This design was run with modified .lib files in place of the original ASAP7 PDK's. Gate delays, capacitances and power were changed (see the excerpt below), so these are not the results of the original ASAP7. The PDK's .lef, .gds and wire RC files are unchanged.

File: config.mk
export PLATFORM = asap7
export DESIGN_NAME = alu
export DESIGN_NICKNAME = d
export VERILOG_FILES = /design/src/rtl/alu.sv
export SDC_FILE = /design/constraint.sdc
export NUM_CORES = 1
export LEC_CHECK = 0
export ABC_AREA = 1
export BUFFER_PORTS_ARGS = -buffer_cell BUFx4_ASAP7_75t_R
export CORE_ASPECT_RATIO = 1.1
export CORE_MARGIN = 2
export CORE_UTILIZATION = 37
export CORNER = WC
export DETAILED_ROUTE_END_ITERATION = 12
export HOLD_SLACK_MARGIN = 6.0
export SYNTH_ARGS = -nofsm -noshare
export SYNTH_HDL_FRONTEND = slang
export SYNTH_SLANG_ARGS = --single-unit
export WC_NLDM_LIB_FILES = /design/modified/asap7sc7p5t_AO_RVT_SS_nldm_211120.lib /design/modified/asap7sc7p5t_INVBUF_RVT_SS_nldm_220122.lib /design/modified/asap7sc7p5t_OA_RVT_SS_nldm_211120.lib /design/modified/asap7sc7p5t_SIMPLE_RVT_SS_nldm_211120.lib /design/modified/asap7sc7p5t_SEQ_RVT_SS_nldm_220123.lib
File: constraint.sdc
# times in ps, capacitances in fF
create_clock -name clk -period 390 [get_ports clk]
set_input_delay 0 -clock clk [delete_from_list [all_inputs] [get_ports clk]]
set_output_delay 0 -clock clk [all_outputs]
set_load 5 [all_outputs]
File: src/rtl/alu.sv
// Registered N-bit ALU: add/sub, bitwise logic and shifts, with NZCV flags.
// Inputs are computed combinationally and captured into r/f on every rising edge.
module alu #(
  parameter int N = 4
) (
  input  logic         clk,
  input  logic         rst_n,
  input  logic [N-1:0] a,
  input  logic [N-1:0] b,
  input  logic [2:0]   uc,
  output logic [N-1:0] r,
  output logic [3:0]   f
);

  localparam logic [2:0] OP_ADD = 3'b000;
  localparam logic [2:0] OP_SUB = 3'b001;
  localparam logic [2:0] OP_AND = 3'b010;
  localparam logic [2:0] OP_OR  = 3'b011;
  localparam logic [2:0] OP_XOR = 3'b100;
  localparam logic [2:0] OP_SLL = 3'b101;
  localparam logic [2:0] OP_SRL = 3'b110;
  localparam logic [2:0] OP_SRA = 3'b111;

  localparam logic [N-1:0] WIDTH = N'(N);

  logic [N:0]   sum;
  logic [N:0]   diff;
  logic [N-1:0] sll_res;
  logic [N-1:0] srl_res;
  logic [N-1:0] sra_res;
  logic         shl_c;
  logic         shr_c;
  logic         sra_c;
  logic         wide_shift;

  logic [N-1:0] r_nxt;
  logic         c_nxt;
  logic         v_nxt;

  // Bit N of the extended difference is the borrow out.
  assign sum  = {1'b0, a} + {1'b0, b};
  assign diff = {1'b0, a} - {1'b0, b};

  assign sll_res    = a << b;
  assign srl_res    = a >> b;
  assign sra_res    = N'($signed(a) >>> b);
  assign wide_shift = (b > WIDTH);

  // Last bit shifted out: for a left shift by k it is a[N-k], for a right
  // shift by k it is a[k-1]; k outside 1..N leaves the carry at 0.
  always_comb begin
    shl_c = 1'b0;
    shr_c = 1'b0;
    for (int i = 0; i < N; i++) begin
      if (b == N'(N - i)) shl_c = a[i];
      if (b == N'(i + 1)) shr_c = a[i];
    end
  end

  // Shifting an arithmetic value past its width keeps pushing the sign bit out.
  assign sra_c = wide_shift ? a[N-1] : shr_c;

  // NOTE: every output of this block gets a default first so that no path
  // through the case statement can leave a variable unassigned (no latches).
  always_comb begin
    r_nxt = '0;
    c_nxt = 1'b0;
    v_nxt = 1'b0;
    case (uc)
      OP_ADD: begin
        r_nxt = sum[N-1:0];
        c_nxt = sum[N];
        v_nxt = (a[N-1] == b[N-1]) && (sum[N-1] != a[N-1]);
      end
      OP_SUB: begin
        r_nxt = diff[N-1:0];
        c_nxt = ~diff[N];
        v_nxt = (a[N-1] != b[N-1]) && (diff[N-1] != a[N-1]);
      end
      OP_AND: r_nxt = a & b;
      OP_OR:  r_nxt = a | b;
      OP_XOR: r_nxt = a ^ b;
      OP_SLL: begin
        r_nxt = sll_res;
        c_nxt = shl_c;
      end
      OP_SRL: begin
        r_nxt = srl_res;
        c_nxt = shr_c;
      end
      OP_SRA: begin
        r_nxt = sra_res;
        c_nxt = sra_c;
      end
      default: begin
        r_nxt = '0;
        c_nxt = 1'b0;
        v_nxt = 1'b0;
      end
    endcase
  end

  // NOTE: sequential state uses non-blocking assignments so every register
  // samples the pre-edge values regardless of statement order.
  always_ff @(posedge clk or negedge rst_n) begin
    if (!rst_n) begin
      r <= '0;
      f <= '0;
    end else begin
      r <= r_nxt;
      f <= {r_nxt[N-1], ~|r_nxt, c_nxt, v_nxt};
    end
  end

endmodule

File: asap7_excerpts/config.mk
# Excerpt of asap7/config.mk
# A value set with ?= is a default, which the design's own settings replace.
export DONT_USE_CELLS          = *x1p*_ASAP7* *xp*_ASAP7*
export DONT_USE_CELLS          += SDF* ICG*
export MIN_ROUTING_LAYER       ?= M2
export MIN_CLK_ROUTING_LAYER   ?= M4
export MAX_ROUTING_LAYER       ?= M7
File: asap7_excerpts/tech.lef
# Excerpt of asap7/lef/asap7_tech_1x_201209.lef
LAYER M2
  TYPE ROUTING ;
  DIRECTION HORIZONTAL ;
  WIDTH 0.018 ;
  PITCH 0.045 0.036 ;
END M2
LAYER M3
  TYPE ROUTING ;
  DIRECTION VERTICAL ;
  PITCH 0.036 ;
  WIDTH 0.018 ;
END M3
LAYER M4
  TYPE ROUTING ;
  DIRECTION HORIZONTAL ;
  PITCH 0.048 ;
  WIDTH 0.024 ;
END M4
LAYER M5
  TYPE ROUTING ;
  DIRECTION VERTICAL ;
  PITCH 0.048 ;
  WIDTH 0.024 ;
END M5
LAYER M6
  TYPE ROUTING ;
  DIRECTION HORIZONTAL ;
  PITCH 0.064 ;
  WIDTH 0.032 ;
END M6
LAYER M7
  TYPE ROUTING ;
  DIRECTION VERTICAL ;
  PITCH 0.064 ;
  WIDTH 0.032 ;
  TYPE ROUTING ;
  DIRECTION VERTICAL ;
END M7
# Excerpt of asap7/lef/asap7sc7p5t_28_R_1x_220121a.lef
SITE asap7sc7p5t
  CLASS CORE ;
  SIZE 0.054 BY 0.270 ;
END asap7sc7p5t
File: asap7_excerpts/setRC.tcl
# Excerpt of asap7/setRC.tcl
# Resistance in kohm and capacitance in fF, per um of wire. Final timing uses extracted values instead.
set_layer_rc -layer M2 -resistance 4.62311E-02 -capacitance 1.84542E-01
set_layer_rc -layer M3 -resistance 3.63251E-02 -capacitance 1.53955E-01
set_layer_rc -layer M4 -resistance 2.03083E-02 -capacitance 1.89434E-01
set_layer_rc -layer M5 -resistance 1.93005E-02 -capacitance 1.71593E-01
set_layer_rc -layer M6 -resistance 1.18619E-02 -capacitance 1.76146E-01
set_layer_rc -layer M7 -resistance 1.25311E-02 -capacitance 1.47030E-01
set_wire_rc -signal -resistance 3.23151E-02 -capacitance 1.73323E-01
set_wire_rc -clock -resistance 5.13971E-02 -capacitance 1.44549E-01
File: asap7_excerpts/modified/cells.lib
/* Modified .lib (not the original ASAP7 values) */
/* Excerpt of the modified library that the flow read. It holds, for a selection of cell families,
   the type with the most total area after synthesis (run 1). Some cells of the worst setup path
   after layout (run 1) are included. Some of that path's arcs have their delay table, with only the
   index points near the path's slews and loads. Of an arc's conditions, only those that set its
   delay on the path are kept. The other tables are samples, cut to their first index points. All
   files have the units and conditions of the first. Other cells, attributes and tables are omitted.
   */
/* /design/modified/asap7sc7p5t_AO_RVT_SS_nldm_211120.lib (modified) */
library (asap7sc7p5t_AO_RVT_SS_nldm_211120) {
  delay_model : table_lookup;
  capacitive_load_unit (1,ff);
  leakage_power_unit : "1pW";
  time_unit : "1ps";
  voltage_unit : "1V";
  input_threshold_pct_fall : 50;
  input_threshold_pct_rise : 50;
  nom_voltage : 0.63;
  output_threshold_pct_fall : 50;
  output_threshold_pct_rise : 50;
  slew_lower_threshold_pct_fall : 10;
  slew_lower_threshold_pct_rise : 10;
  slew_upper_threshold_pct_fall : 90;
  slew_upper_threshold_pct_rise : 90;
  lu_table_template (delay_template_7x7_x1) {
    variable_1 : input_net_transition;
    variable_2 : total_output_net_capacitance;
  }
  power_lut_template (power_template_7x7_x1) {
    variable_1 : input_transition_time;
    variable_2 : total_output_net_capacitance;
  }
  cell (AOI21x1_ASAP7_75t_R) {
    area : 0.11664;
    leakage_power () {
      value : 1682.16;
    }
    pin (Y) {
      direction : output;
      function : "(!A1 * !B) + (!A2 * !B)";
      internal_power () {
        related_pin : "B";
        when : "(!A1 * !A2)";
        rise_power (power_template_7x7_x1) {
          index_1 ("5, 10, 20");
          index_2 ("0.36, 0.72, 1.44");
          values ( \
            "0.250815, 0.253886, 0.256874", \
            "0.246493, 0.248121, 0.252349", \
            "0.241504, 0.243107, 0.244975" \
          );
        }
      }
    }
    pin (A1) {
      direction : input;
      capacitance : 1.18387;
      rise_capacitance : 1.17393;
      fall_capacitance : 1.18387;
    }
    pin (A2) {
      direction : input;
      capacitance : 1.01815;
      rise_capacitance : 1.01815;
      fall_capacitance : 1.01557;
    }
    pin (B) {
      direction : input;
      capacitance : 1.2263;
      rise_capacitance : 1.2263;
      fall_capacitance : 1.22388;
    }
  }
  cell (AOI22x1_ASAP7_75t_R) {
    area : 0.1458;
    pin (Y) {
      direction : output;
      function : "(!A1 * !B1) + (!A1 * !B2) + (!A2 * !B1) + (!A2 * !B2)";
      timing () {
        related_pin : "B2";
        timing_sense : negative_unate;
        timing_type : combinational;
        when : "(!A1 * A2 * B1)";
        cell_rise (delay_template_7x7_x1) {
          index_1 ("20, 40");
          index_2 ("0.72, 1.44, 2.88, 5.76");
          values ( \
            "17.3893, 21.2576, 28.8175, 43.7126", \
            "20.8462, 25.1246, 32.7936, 47.7802" \
          );
        }
      }
    }
    pin (A1) {
      direction : input;
      capacitance : 1.1358;
      rise_capacitance : 1.1358;
      fall_capacitance : 1.12075;
    }
    pin (A2) {
      direction : input;
      capacitance : 1.2904;
      rise_capacitance : 1.2904;
      fall_capacitance : 1.28989;
    }
    pin (B1) {
      direction : input;
      capacitance : 1.0363;
      rise_capacitance : 1.0363;
      fall_capacitance : 1.03299;
    }
    pin (B2) {
      direction : input;
      capacitance : 1.1941;
      rise_capacitance : 1.18305;
      fall_capacitance : 1.1941;
    }
  }
}
/* /design/modified/asap7sc7p5t_INVBUF_RVT_SS_nldm_220122.lib (modified) */
library (asap7sc7p5t_INVBUF_RVT_SS_nldm_211120) {
  lu_table_template (delay_template_7x7_x1) {
    variable_1 : input_net_transition;
    variable_2 : total_output_net_capacitance;
  }
  cell (BUFx4_ASAP7_75t_R) {
    area : 0.10206;
    pin (Y) {
      direction : output;
      function : "A";
      timing () {
        related_pin : "A";
        timing_sense : positive_unate;
        timing_type : combinational;
        cell_fall (delay_template_7x7_x1) {
          index_1 ("5, 10");
          index_2 ("2.88, 5.76");
          values ( \
            "34.9835, 39.8695", \
            "36.3874, 41.2711" \
          );
        }
      }
    }
    pin (A) {
      direction : input;
      capacitance : 0.547182;
      rise_capacitance : 0.547182;
      fall_capacitance : 0.546379;
    }
  }
  cell (BUFx6f_ASAP7_75t_R) {
    area : 0.1458;
    leakage_power () {
      value : 4016.97;
    }
    pin (Y) {
      direction : output;
      function : "A";
    }
    pin (A) {
      direction : input;
      capacitance : 1.19759;
      rise_capacitance : 1.19759;
      fall_capacitance : 1.19628;
    }
  }
  cell (INVx1_ASAP7_75t_R) {
    area : 0.04374;
    leakage_power () {
      value : 834.446;
    }
    pin (Y) {
      direction : output;
      function : "!A";
      timing () {
        related_pin : "A";
        timing_sense : negative_unate;
        timing_type : combinational;
        cell_fall (delay_template_7x7_x1) {
          index_1 ("40, 80");
          index_2 ("0.72, 1.44");
          values ( \
            "19.9388, 26.1222", \
            "26.8893, 35.8029" \
          );
        }
      }
    }
    pin (A) {
      direction : input;
      capacitance : 0.654006;
      rise_capacitance : 0.654006;
      fall_capacitance : 0.653267;
    }
  }
}
/* /design/modified/asap7sc7p5t_OA_RVT_SS_nldm_211120.lib (modified) */
library (asap7sc7p5t_OA_RVT_SS_nldm_211120) {
  lu_table_template (delay_template_7x7_x1) {
    variable_1 : input_net_transition;
    variable_2 : total_output_net_capacitance;
  }
  cell (OAI21x1_ASAP7_75t_R) {
    area : 0.11664;
    leakage_power () {
      value : 1584.64;
    }
    pin (Y) {
      direction : output;
      function : "(!A1 * !A2) + (!B)";
      timing () {
        related_pin : "A1";
        timing_sense : negative_unate;
        timing_type : combinational;
        cell_rise (delay_template_7x7_x1) {
          index_1 ("5, 10");
          index_2 ("0.72, 1.44, 2.88");
          values ( \
            "17.8323, 23.3502, 34.2166", \
            "19.497, 24.9887, 35.9332" \
          );
        }
      }
    }
    pin (A1) {
      direction : input;
      capacitance : 1.1105;
      rise_capacitance : 1.1105;
      fall_capacitance : 1.09996;
    }
    pin (A2) {
      direction : input;
      capacitance : 0.944316;
      rise_capacitance : 0.944316;
      fall_capacitance : 0.942299;
    }
    pin (B) {
      direction : input;
      capacitance : 1.26096;
      rise_capacitance : 1.25997;
      fall_capacitance : 1.26096;
    }
  }
}
/* /design/modified/asap7sc7p5t_SIMPLE_RVT_SS_nldm_211120.lib (modified) */
library (asap7sc7p5t_SIMPLE_RVT_SS_nldm_211120) {
  lu_table_template (delay_template_7x7_x1) {
    variable_1 : input_net_transition;
    variable_2 : total_output_net_capacitance;
  }
  power_lut_template (power_template_7x7_x1) {
    variable_1 : input_transition_time;
    variable_2 : total_output_net_capacitance;
  }
  cell (AND3x1_ASAP7_75t_R) {
    area : 0.08748;
    leakage_power () {
      value : 1718.89;
    }
    pin (Y) {
      direction : output;
      function : "(A * B * C)";
      timing () {
        related_pin : "A";
        timing_sense : positive_unate;
        timing_type : combinational;
        cell_rise (delay_template_7x7_x1) {
          index_1 ("5, 10, 20");
          index_2 ("0.72, 1.44");
          values ( \
            "34.952, 41.3103", \
            "36.2714, 42.5922", \
            "39.2956, 45.635" \
          );
        }
      }
    }
    pin (A) {
      direction : input;
      capacitance : 0.609021;
      rise_capacitance : 0.607221;
      fall_capacitance : 0.609021;
    }
    pin (B) {
      direction : input;
      capacitance : 0.567358;
      rise_capacitance : 0.567358;
      fall_capacitance : 0.557202;
    }
    pin (C) {
      direction : input;
      capacitance : 0.566481;
      rise_capacitance : 0.566481;
      fall_capacitance : 0.554363;
    }
  }
  cell (FAx1_ASAP7_75t_R) {
    area : 0.20412;
    leakage_power () {
      value : 2442.96;
    }
    pin (CON) {
      direction : output;
      function : "(!A * !B) + (!A * !CI) + (!B * !CI)";
    }
    pin (SN) {
      direction : output;
      function : "(A * B * !CI) + (A * !B * CI) + (!A * B * CI) + (!A * !B * !CI)";
      timing () {
        related_pin : "CON";
        timing_sense : negative_unate;
        timing_type : combinational_rise;
        when : "(!A * !B * CI)";
        cell_rise (delay_template_7x7_x1) {
          index_1 ("40, 80");
          index_2 ("0.72, 1.44");
          values ( \
            "21.7618, 27.732", \
            "28.1991, 36.3437" \
          );
        }
      }
    }
    pin (A) {
      direction : input;
      capacitance : 2.16903;
      rise_capacitance : 2.16903;
      fall_capacitance : 2.16477;
    }
    pin (B) {
      direction : input;
      capacitance : 2.3733;
      rise_capacitance : 2.37199;
      fall_capacitance : 2.3733;
    }
    pin (CI) {
      direction : input;
      capacitance : 1.80097;
      rise_capacitance : 1.79503;
      fall_capacitance : 1.80097;
    }
  }
  cell (NAND2x1_ASAP7_75t_R) {
    area : 0.08748;
    leakage_power () {
      value : 887.313;
    }
    pin (Y) {
      direction : output;
      function : "(!A) + (!B)";
      timing () {
        related_pin : "A";
        timing_sense : negative_unate;
        timing_type : combinational;
        cell_rise (delay_template_7x7_x1) {
          index_1 ("5, 10, 20, 40");
          index_2 ("0.72, 1.44, 2.88");
          values ( \
            "19.3231, 25.4502, 37.4463", \
            "21.4456, 27.6253, 39.6712", \
            "26.0124, 32.1546, 44.2008", \
            "34.6205, 41.6549, 53.9103" \
          );
        }
      }
    }
    pin (A) {
      direction : input;
      capacitance : 1.15612;
      rise_capacitance : 1.15612;
      fall_capacitance : 1.11552;
    }
    pin (B) {
      direction : input;
      capacitance : 1.15556;
      rise_capacitance : 1.15544;
      fall_capacitance : 1.15556;
    }
  }
  cell (NOR2x1_ASAP7_75t_R) {
    area : 0.08748;
    leakage_power () {
      value : 1230.8;
    }
    pin (Y) {
      direction : output;
      function : "(!A * !B)";
    }
    pin (A) {
      direction : input;
      capacitance : 0.930803;
      rise_capacitance : 0.903961;
      fall_capacitance : 0.930803;
    }
    pin (B) {
      direction : input;
      capacitance : 0.946097;
      rise_capacitance : 0.946097;
      fall_capacitance : 0.944392;
    }
  }
  cell (NOR2x2_ASAP7_75t_R) {
    area : 0.1458;
    pin (Y) {
      direction : output;
      function : "(!A * !B)";
      timing () {
        related_pin : "A";
        timing_sense : negative_unate;
        timing_type : combinational;
        cell_rise (delay_template_7x7_x1) {
          index_1 ("5, 10, 20, 40");
          index_2 ("1.44, 2.88");
          values ( \
            "14.5031, 19.4097", \
            "16.1891, 21.1298", \
            "19.1012, 24.0737", \
            "23.0265, 28.9005" \
          );
        }
      }
    }
    pin (A) {
      direction : input;
      capacitance : 1.79203;
      rise_capacitance : 1.74095;
      fall_capacitance : 1.79203;
    }
    pin (B) {
      direction : input;
      capacitance : 1.90795;
      rise_capacitance : 1.90795;
      fall_capacitance : 1.90545;
    }
  }
  cell (OR3x1_ASAP7_75t_R) {
    area : 0.08748;
    leakage_power () {
      value : 745.079;
    }
    pin (Y) {
      direction : output;
      function : "(A) + (B) + (C)";
      timing () {
        related_pin : "B";
        timing_sense : positive_unate;
        timing_type : combinational;
        cell_fall (delay_template_7x7_x1) {
          index_1 ("10, 20, 40");
          index_2 ("0.72, 1.44");
          values ( \
            "33.0734, 37.2643", \
            "34.6707, 38.8659", \
            "37.9786, 42.1849" \
          );
        }
      }
      internal_power () {
        related_pin : "C";
        rise_power (power_template_7x7_x1) {
          index_1 ("5, 10, 20");
          index_2 ("0.72, 1.44");
          values ( \
            "0.0598485, 0.0619951", \
            "0.0586522, 0.0607995", \
            "0.0557186, 0.057526" \
          );
        }
      }
    }
    pin (A) {
      direction : input;
      capacitance : 0.593113;
      rise_capacitance : 0.593113;
      fall_capacitance : 0.592314;
    }
    pin (B) {
      direction : input;
      capacitance : 0.551775;
      rise_capacitance : 0.544654;
      fall_capacitance : 0.551775;
    }
    pin (C) {
      direction : input;
      capacitance : 0.552338;
      rise_capacitance : 0.542689;
      fall_capacitance : 0.552338;
    }
  }
  cell (TIEHIx1_ASAP7_75t_R) {
    area : 0.04374;
    leakage_power () {
      value : 0.767394;
    }
    pin (H) {
      direction : output;
      function : "1";
    }
  }
  cell (XOR2x2_ASAP7_75t_R) {
    area : 0.16038;
    leakage_power () {
      value : 2633.22;
    }
    pin (Y) {
      direction : output;
      function : "(A * !B) + (!A * B)";
      timing () {
        related_pin : "A";
        timing_sense : positive_unate;
        timing_type : combinational;
        when : "!B";
        cell_rise (delay_template_7x7_x1) {
          index_1 ("5, 10");
          index_2 ("1.44, 2.88, 5.76");
          values ( \
            "29.8049, 35.3138, 44.8057", \
            "31.1191, 36.6163, 46.1015" \
          );
        }
      }
    }
    pin (A) {
      direction : input;
      capacitance : 1.08449;
      rise_capacitance : 1.00289;
      fall_capacitance : 1.08449;
    }
    pin (B) {
      direction : input;
      capacitance : 1.15348;
      rise_capacitance : 1.15348;
      fall_capacitance : 1.14323;
    }
  }
}
/* /design/modified/asap7sc7p5t_SEQ_RVT_SS_nldm_220123.lib (modified) */
library (asap7sc7p5t_SEQ_RVT_SS_nldm_220123) {
  lu_table_template (delay_template_7x7) {
    variable_1 : input_net_transition;
    variable_2 : total_output_net_capacitance;
  }
  power_lut_template (passive_power_template_7x1) {
    variable_1 : input_transition_time;
  }
  cell (DFFASRHQNx1_ASAP7_75t_R) {
    area : 0.37908;
    leakage_power () {
      value : 2522.77;
    }
    pin (QN) {
      direction : output;
      function : "IQN";
      timing () {
        related_pin : "CLK";
        timing_sense : non_unate;
        timing_type : rising_edge;
        cell_rise (delay_template_7x7) {
          index_1 ("5, 10, 20");
          index_2 ("0.72, 1.44, 2.88");
          values ( \
            "62.5912, 69.3398, 80.5303", \
            "64.1201, 70.8808, 82.0681", \
            "67.2063, 73.9735, 85.1621" \
          );
        }
      }
    }
    pin (CLK) {
      direction : input;
      capacitance : 0.386244;
      rise_capacitance : 0.386244;
      fall_capacitance : 0.385722;
      internal_power () {
        when : "(!D * !RESETN * !SETN * !QN)";
        rise_power (passive_power_template_7x1) {
          index_1 ("5, 10, 20");
          values ( \
            "0.188919, 0.187519, 0.185303" \
          );
        }
      }
    }
    pin (D) {
      direction : input;
      capacitance : 0.469752;
      rise_capacitance : 0.469752;
      fall_capacitance : 0.464307;
    }
    pin (RESETN) {
      direction : input;
      capacitance : 0.626582;
      rise_capacitance : 0.626582;
      fall_capacitance : 0.623949;
    }
    pin (SETN) {
      direction : input;
      capacitance : 0.913505;
      rise_capacitance : 0.913505;
      fall_capacitance : 0.913051;
    }
    ff (IQN,IQNN) {
      clear : "!SETN";
      clocked_on : "CLK";
      next_state : "!D";
      preset : "!RESETN";
    }
  }
}
The following results are with the modified .lib, not the original.
* The excerpt's cells in the synthesized netlist (run 1)
** Instances and area
- DFFASRHQNx1 :: count 7, area of all instances 2.654 µm²
- OR3x1 :: count 15, area of all instances 1.312 µm²
- AOI21x1 :: count 11, area of all instances 1.283 µm²
- INVx1 :: count 28, area of all instances 1.225 µm²
- NOR2x1 :: count 14, area of all instances 1.225 µm²
- AOI22x1 :: count 6, area of all instances 0.875 µm²
- FAx1 :: count 4, area of all instances 0.816 µm²
- NOR2x2 :: count 5, area of all instances 0.729 µm²
- NAND2x1 :: count 8, area of all instances 0.700 µm²
- XOR2x2 :: count 3, area of all instances 0.481 µm²
- OAI21x1 :: count 4, area of all instances 0.467 µm²
- AND3x1 :: count 5, area of all instances 0.437 µm²
- BUFx6f :: count 2, area of all instances 0.292 µm²
- TIEHIx1 :: count 1, area of all instances 0.044 µm²
- other types (20) :: count 58, area of all instances 6.342 µm²
- total :: count 171, area of all instances 18.881 µm²

* Cell delays on the worst setup path of the routed design (run 1)
Loads are pin plus wire capacitance. Wire resistance can move a delay away from a plain table lookup.
** Start of the path
- Kind :: input port to flip-flop
- Arrival at the input port :: 0.0 ps
** Arcs
- BUFx4 :: timing arc A to Y, edges fall to fall, wire delay to the input 0.1 ps, slew at the input 0.2 ps, fanout 4, load capacitance 3.40 fF, arc delay 34.4 ps, output arrival 34.5 ps
- BUFx6f :: timing arc A to Y, edges fall to fall, wire delay to the input 0.4 ps, slew at the input 19.3 ps, fanout 3, load capacitance 2.62 fF, arc delay 24.8 ps, output arrival 59.7 ps
- NAND2x1 :: timing arc A to Y, edges fall to rise, wire delay to the input 0.2 ps, slew at the input 10.3 ps, fanout 1, load capacitance 2.07 fF, arc delay 33.0 ps, output arrival 92.9 ps
- FAx1 :: timing arc CI to CON, edges rise to fall, wire delay to the input 0.2 ps, slew at the input 51.0 ps, fanout 1, load capacitance 0.95 fF, arc delay 28.7 ps, output arrival 121.7 ps
- INVx1 :: timing arc A to Y, edges fall to rise, wire delay to the input 0.1 ps, slew at the input 33.2 ps, fanout 1, load capacitance 2.31 fF, arc delay 33.6 ps, output arrival 155.5 ps
- FAx1 :: timing arc CI to CON, edges rise to fall, wire delay to the input 0.3 ps, slew at the input 45.8 ps, fanout 2, load capacitance 2.06 fF, arc delay 35.5 ps, output arrival 191.3 ps
- FAx1 :: timing arc CON to SN, edges fall to rise, wire delay to the input 0.0 ps, slew at the input 52.6 ps, fanout 1, load capacitance 0.82 fF, arc delay 24.7 ps, output arrival 216.0 ps
- INVx1 :: timing arc A to Y, edges rise to fall, wire delay to the input 0.1 ps, slew at the input 49.6 ps, fanout 1, load capacitance 1.31 fF, arc delay 27.2 ps, output arrival 243.2 ps
- AOI22x1 :: timing arc B2 to Y, edges fall to rise, wire delay to the input 0.1 ps, slew at the input 28.2 ps, fanout 1, load capacitance 1.56 fF, arc delay 23.4 ps, output arrival 266.7 ps
- NAND2x1 :: timing arc B to Y, edges rise to fall, wire delay to the input 0.3 ps, slew at the input 35.1 ps, fanout 1, load capacitance 0.62 fF, arc delay 20.5 ps, output arrival 287.5 ps
- OR3x1 :: timing arc B to Y, edges fall to fall, wire delay to the input 0.1 ps, slew at the input 21.3 ps, fanout 2, load capacitance 1.12 fF, arc delay 37.2 ps, output arrival 324.7 ps
- OR2x2 :: timing arc A to Y, edges fall to fall, wire delay to the input 0.0 ps, slew at the input 17.4 ps, fanout 1, load capacitance 1.86 fF, arc delay 30.5 ps, output arrival 355.3 ps
- NOR2x2 :: timing arc A to Y, edges fall to rise, wire delay to the input 0.1 ps, slew at the input 15.1 ps, fanout 1, load capacitance 0.53 fF, arc delay 14.5 ps, output arrival 370.0 ps
** End of the path
- Arrival :: 370.0 ps
- Data required time :: 408.7 ps
- Setup slack :: 38.7 ps

The following results are with the modified .lib, not the original.
==> reports/metrics.yaml, run 1 <==
run_status:
  status: "finished, final reports clean"
place:
  place_inst: 252
  dp_slack_ps: -6.87
  gp_congestion: 0.492
  dp_hpwl_um: 368
  place_area_um2: 22.6
  io_buffer_count: 20
global_route:
  grt_pass1_wl_um: 678
  grt_use_total_pct: 4.11
  grt_pass1_vias: 1442
  overflow: 0
  grt_max_degree: 15
sta:
  worst_pin_slew_ps: 96.1
  hold_slack_ps: 18.4
  setup_viol: 0
  fin_ws_ps: 38.7
  fmax_mhz: 2850
  fin_crit_sh_pct: 90.1
  fin_crit_ps: 351
  rsz0062_at_grt: "false"
  max_slew_margin_pct: 70.0
  fin_setup_tns_ps: 0
  drv_slew: 0
  hold_viol: 0
worst_setup_path:
  critPathSlowestCell: "FAx1"
  critical_path_buf_inv_count: 4
  end_kind: "flip-flop"
  path_class: "in -> reg"
  start_kind: "primary input"
  crit_path_max_fanout: 4
  cp.required_ps: 409
  critPathArrivalTime_ps: 370
  path_cells: "BUFx4, BUFx6f, NAND2x1, FAx1, INVx1, FAx1, INVx1, AOI22x1, NAND2x1, OR3x1, OR2x2, NOR2x2"
  crit_family: "simple AND/OR/NAND/NOR gates"
  critPathMaxStageDelay_ps: 60
  setup.worst_path.start: "b[0]"
final_layout:
  nNetsFinal: 223
  syn2layout_area_growth_pct: 22.5
  final_cell_area_um2: 23.1
  final_util_pct: 47.0
  multi_input_area_um2: 13.5
  layout.cells.non_filler: 259
  drive_gt1_share_pct: 36.1
  n_antenna_cell: 0
  register_area_um2: 2.65
  fillers: 267
floorplan:
  rows: 27
  core-area_um2: 49.2
  die_area_um2: 124
  initial_core_util_pct: 38.4
  io-pin-count: 21
  die_w_um: 10.8
  die_h_um: 11.5
route:
  final_antenna_net_count: 0
  vias_per_cell: 5.83
  wl_um: 416
  num_vias: 1510
  drc: 0
  wl_per_cell_um: 1.61
  first_pass_iters: 2
  drt-initial-drc-count: 50
clocking:
  cts_setup_buffers: 0
  cts-root-buf: "BUFx2"
  htree_levels: 1
  clk_pin_slew_ps: 18
  clock_path_buffers: 2
  cts_tree: "done"
  cts_resized: 0
  clkSinkCount: 7
  cts-buffers-inserted: 3
power:
  peakVddDrop_v: 0.000596
  p_leak_nw: 198
  p_per_area_nw_per_um2: 3220
  totalPowerFinal_mw: 0.0746
synthesis:
  synth.avg_cell_area_um2: 0.110
  syn_area_um2: 18.9
  synth_cells: 171
  async_reset_ff_share_pct: 100
  synth_ff_type: "DFFASRHQNx1"
  synth_top_area_share_pct: 14.1
  ys_seq_area_share_pct: 14.1
  synth.distinct_cells: 34
  ys_seq_elements: 7
  yosysWarnings: 1
  synth_top_area_cell: "DFFASRHQNx1"
  synthTopCellsByArea: "DFFASRHQNx1 14%, OR3x1 6.9%, AOI21x1 6.8%, INVx1 6.5%, NOR2x1 6.5%"
flow_run:
  cap_viol_max_count: 0
min_path:
  hp-class: "in -> async"
[state kept, by name, summed over array words and instances, names as in the netlist]
signal,flops
f,4
r,3
[synth_stat cells (3+ instances only)]
cell and n:
AOI22x1 6, NOR2x1 14, OR2x2 9, AO21x1 8, AOI211x1 5, OA21x2 3, NAND2x1 8, AOI21x1 11
XOR2x2 3, FAx1 4, NOR2x2 5, OR3x1 15, OAI21x1 4, OR4x1 5, BUFx3 3, AND2x2 4
INVx1 28, DFFASRHQNx1 7, INVx2 4, AND3x1 5, AO31x2 3
[where the power goes]
| part | switching [mW] | total [mW] | leakage (nW) | internal, mW |
|---|---|---|---|---|
| sequential | 0.000584 | 0.0140 | 9.63 | 0.0134 |
| clock | 0.00526 | 0.0133 | 2.68 | 0.00802 |
| combinational | 0.0287 | 0.0473 | 185 | 0.0185 |
[per-layer routing]
metal  wire (um)  part of all wire [%]  global-route usage [%]
M2           145                    35                    8.52
M4            44                    11                    1.57
M6             0                     0                       0
M3           218                    52                    8.90
M7             0                     0                       0
M5             8                   1.9                   0.749
[cell families after synthesis]
kind of cell | share of synthesized area [%]
other | 0.232
and+or+nand+nor | 34.0
DFF | 14.1
AOI/OAI and AO/OA | 29.4
buffers and inverters | 14.1
adders and majority gates | 5.71
xor gates and xnor gates | 2.55
[cells in the final DEF (no fill, tap or decap)]
| master | count |
|---|---|
| INVx1 | 28 |
| BUFx4 | 20 |
| OR3x1 | 15 |
| BUFx2 | 15 |
| NOR2x1 | 14 |
| AOI21x1 | 11 |
| OR2x2 | 9 |
| NAND2x1 | 8 |
| AO21x1 | 8 |
| DFFASRHQNx1 | 7 |
| TIEHIx1 | 7 |
| AOI22x1 | 6 |
| NOR2x2 | 5 |
| AND3x1 | 5 |
| OR4x1 | 5 |
| AOI211x1 | 5 |
| AND2x2 | 4 |
| INVx2 | 4 |
| OAI21x1 | 4 |
| FAx1 | 4 |
| AO31x2 | 3 |
| XOR2x2 | 3 |
| OA21x2 | 3 |
| INVx3 | 2 |
| MAJx2 | 2 |
| INVx5 | 1 |
| INVx4 | 1 |
| AOI221x1 | 1 |
| NAND2x2 | 1 |
| OAI22x1 | 1 |
| OR5x1 | 1 |
| AND4x1 | 1 |
| BUFx6f | 1 |
[cell type report]
cell class / count / area share, %
tap: 54 / 6.81
multi-input combinational: 119 / 58.5
sequential: 7 / 11.5
timing repair buffer: 32 / 12.9
tie: 7 / 1.32
clock buffer: 4 / 1.26
inverter: 36 / 7.75
[final timing paths]
check,to,slack [ps],cells past startpoint
worst max-delay path,f[2]$_DFF_PN0_,39,12
worst min-delay path,r[1]$_DFF_PN0_,18,4
max in group asynchronous,r[2]$_DFF_PN0_,357,4
min in group clk,f[3]$_DFF_PN0_,21,4
[what timing repair did]
action,in CTS,in global routing
endpoints found under the setup margin,0,0
hold buffers,3,0
hold endpoints to repair,7,0
(Power assumes the default switching activity.)
==> run 2, diff against run 1 <==
CORE_UTILIZATION = 55   (was 37)
PLACE_DENSITY = 0.78   (was default)
The following results are with the modified .lib, not the original.
==> reports/metrics.yaml, run 2 (synthesis gave the netlist of run 1 again) <==
clocking:
  clkSinkCount: 7  # unchanged
  cts_setup_buffers: 0  # unchanged
  htree_levels: 1  # unchanged
  clock_path_buffers: 2  # unchanged
  cts-buffers-inserted: 3  # unchanged
  clk_pin_slew_ps: 18  # about the same
  cts-root-buf: "BUFx2"  # unchanged
  cts_tree: "done"  # unchanged
global_route:
  busiest_layer: "M3"  # unchanged
  overflow: 0  # unchanged
  use_m4_pct: 1.28  # was 1.57%
  m2_usage_pct: 11.1  # was 8.52%
  grt_max_degree: 15  # unchanged
  grt_pass1_vias: 1509  # was 1442
  grt_use_total_pct: 5.33  # was 4.11%
  grt_pass1_wl_um: 682  # was 678 um
  globalRoutem3Util_pct: 11.6  # was 8.90%
floorplan:
  die_w_um: 9.59  # was 10.8 um
  die_h_um: 10.1  # was 11.5 um
  rows: 22  # was 27
  initial_core_util_pct: 57.7  # was 38.4%
  io-pin-count: 21  # unchanged
  die_area_um2: 97.3  # was 124 um2
  core-area_um2: 32.7  # was 49.2 um2
final_layout:
  final_common_cell: "INVx1"  # unchanged
  nNetsFinal: 221  # was 223
  final_cell_mix: "28 x INVx1, 20 x BUFx4, 15 x OR3x1"  # was 28 x INVx1, 20 x BUFx4, 15 x OR3x1, 15 x BUFx2, 14 x NOR2x1
  fillers: 206  # was 267
  reg_top3: "f x4, r x3"  # unchanged
  final_cell_area_um2: 22.6  # was 23.1 um2
  syn2layout_area_growth_pct: 19.8  # was 22.5%
  layout.cells.non_filler: 247  # was 259
  final_util_pct: 69.2  # was 47.0%
  drive_gt1_share_pct: 35.5  # was 36.1%
  regMostFlops: "f"  # unchanged
  n_antenna_cell: 0  # unchanged
  largest_register_ffs: 4  # unchanged
sta:
  fin_ws_ps: 53.1  # was 38.7 ps
  rsz0062_at_grt: "false"  # unchanged
  worst_pin_slew_ps: 103  # was 96.1 ps
  fmax_mhz: 2970  # was 2850 MHz
  hold_slack_ps: 18.4  # about the same
  fin_crit_sh_pct: 86.4  # was 90.1%
  setup_viol: 0  # unchanged
  max_slew_margin_pct: 67.8  # was 70.0%
  drv_slew: 0  # unchanged
  fin_crit_ps: 337  # was 351 ps
  fin_setup_tns_ps: 0  # unchanged
  hold_viol: 0  # unchanged
route:
  m3_wirelength_um: 220  # was 218 um
  drc: 0  # unchanged
  vias_per_cell: 6.20  # was 5.83
  wl_um: 402  # was 416 um
  first_pass_iters: 3  # was 2
  m2_length_um: 135  # was 145 um
  wl_per_cell_um: 1.63  # was 1.61 um
  final_antenna_net_count: 0  # unchanged
  num_vias: 1531  # was 1510
  wl_m4_um: 34  # was 44 um
  drt-initial-drc-count: 31  # was 50
power:
  peakVddDrop_v: 0.00275  # was 0.000596 V
  comb_power_share_pct: 62.9  # was 63.4%
  totalPowerFinal_mw: 0.0744  # was 0.0746 mW
  p_int_mw: 0.0395  # was 0.0399 mW
  p_per_area_nw_per_um2: 3290  # was 3220 nW/um2
  swShare_pct: 46.6  # was 46.3%
  p_switching_mw: 0.0347  # was 0.0345 mW
  p_leak_nw: 195  # was 198 nW
  pwr-share-clk_pct: 18.2  # was 17.8%
  power_frac_seq_pct: 18.9  # was 18.8%
worst_setup_path:
  crit_end: "f[2]$_DFF_PN0_"  # unchanged
  critPathArrivalTime_ps: 357  # was 370 ps
  cp.required_ps: 410  # was 409 ps
  start_kind: "primary input"  # unchanged
  crit_path_max_fanout: 4  # unchanged
  setup.worst_path.start: "a[0]"  # was b[0]
  end_kind: "flip-flop"  # unchanged
  path_class: "in -> reg"  # unchanged
place:
  dp_slack_ps: 6.14  # was -6.87 ps
  place_inst: 240  # was 252
  gp_congestion: 0.517  # was 0.492
  place_area_um2: 22.1  # was 22.6 um2
  io_buffer_count: 20  # unchanged
  dp_hpwl_um: 352  # was 368 um
flow_run:
  cap_viol_max_count: 0  # unchanged
run_status:
  status: "finished, final reports clean"  # unchanged
min_path:
  hp-class: "in -> async"  # unchanged
-- run 2: changes by cell type in the layout (fill, tap and decap cells not counted) --
cell	previous run	this run
BUFx2	15	14
BUFx6f	1	0
-- run 2: worst max-delay path: stages --
cell	delay [ps]
BUFx4	29
AND2x2	35
INVx1	21
FAx1	38
FAx1	77
INVx1	27
AOI22x1	24
NAND2x1	21
OR3x1	38
OR2x2	31
NOR2x2	15
-- run 2: worst min-delay path by stage --
stage	cells past startpoint	start	endpoint	slack, ps
floorplan	0	rst_n	f[0]$_DFF_PN0_	-23
global placement	1	rst_n	f[1]$_DFF_PN0_	5
detailed placement	1	rst_n	r[1]$_DFF_PN0_	5
CTS	4	rst_n	r[2]$_DFF_PN0_	18
global route	4	rst_n	r[2]$_DFF_PN0_	20
finish	4	rst_n	f[2]$_DFF_PN0_	18
-- run 2: final cells by class --
cell class                 count  area (um2)  share of cell area (%)
tie                            7       0.306                    1.35
multi-input combinational    119        13.5                    59.8
sequential                     7        2.65                    11.7
inverter                      36        1.79                    7.93
timing repair buffer          30        2.77                    12.2
clock buffer                   4       0.292                    1.29
tap                           44        1.28                    5.67
-- run 2: timing repair --
action                                 CTS  global route
gates resized for setup                  0             0
endpoints found under the hold margin    7             0
hold buffers                             3             0
-- run 2: power by group through the flow --
stage	logic [mW]	clock network (mW)	registers [mW]
6_report	0.0468	0.0135	0.0140
5_1_grt	0.0491	0.0142	0.0142
4_1_cts	0.0470	0.0137	0.0141
3_5_place_dp	0.0465	0	0.0142
3_3_place_gp	0.0460	0	0.0142
2_1_floorplan	0.0355	0	0.0141
-- run 2: layer usage --
| layer | share of wire [%] | up-vias |
|---|---|---|
| M1 | - | 612 |
| M2 | 34 | 827 |
| M3 | 55 | 81 |
| M4 | 8.5 | 11 |
| M5 | 3.0 | 0 |
| M6 | 0 | 0 |
| M7 | 0 | - |
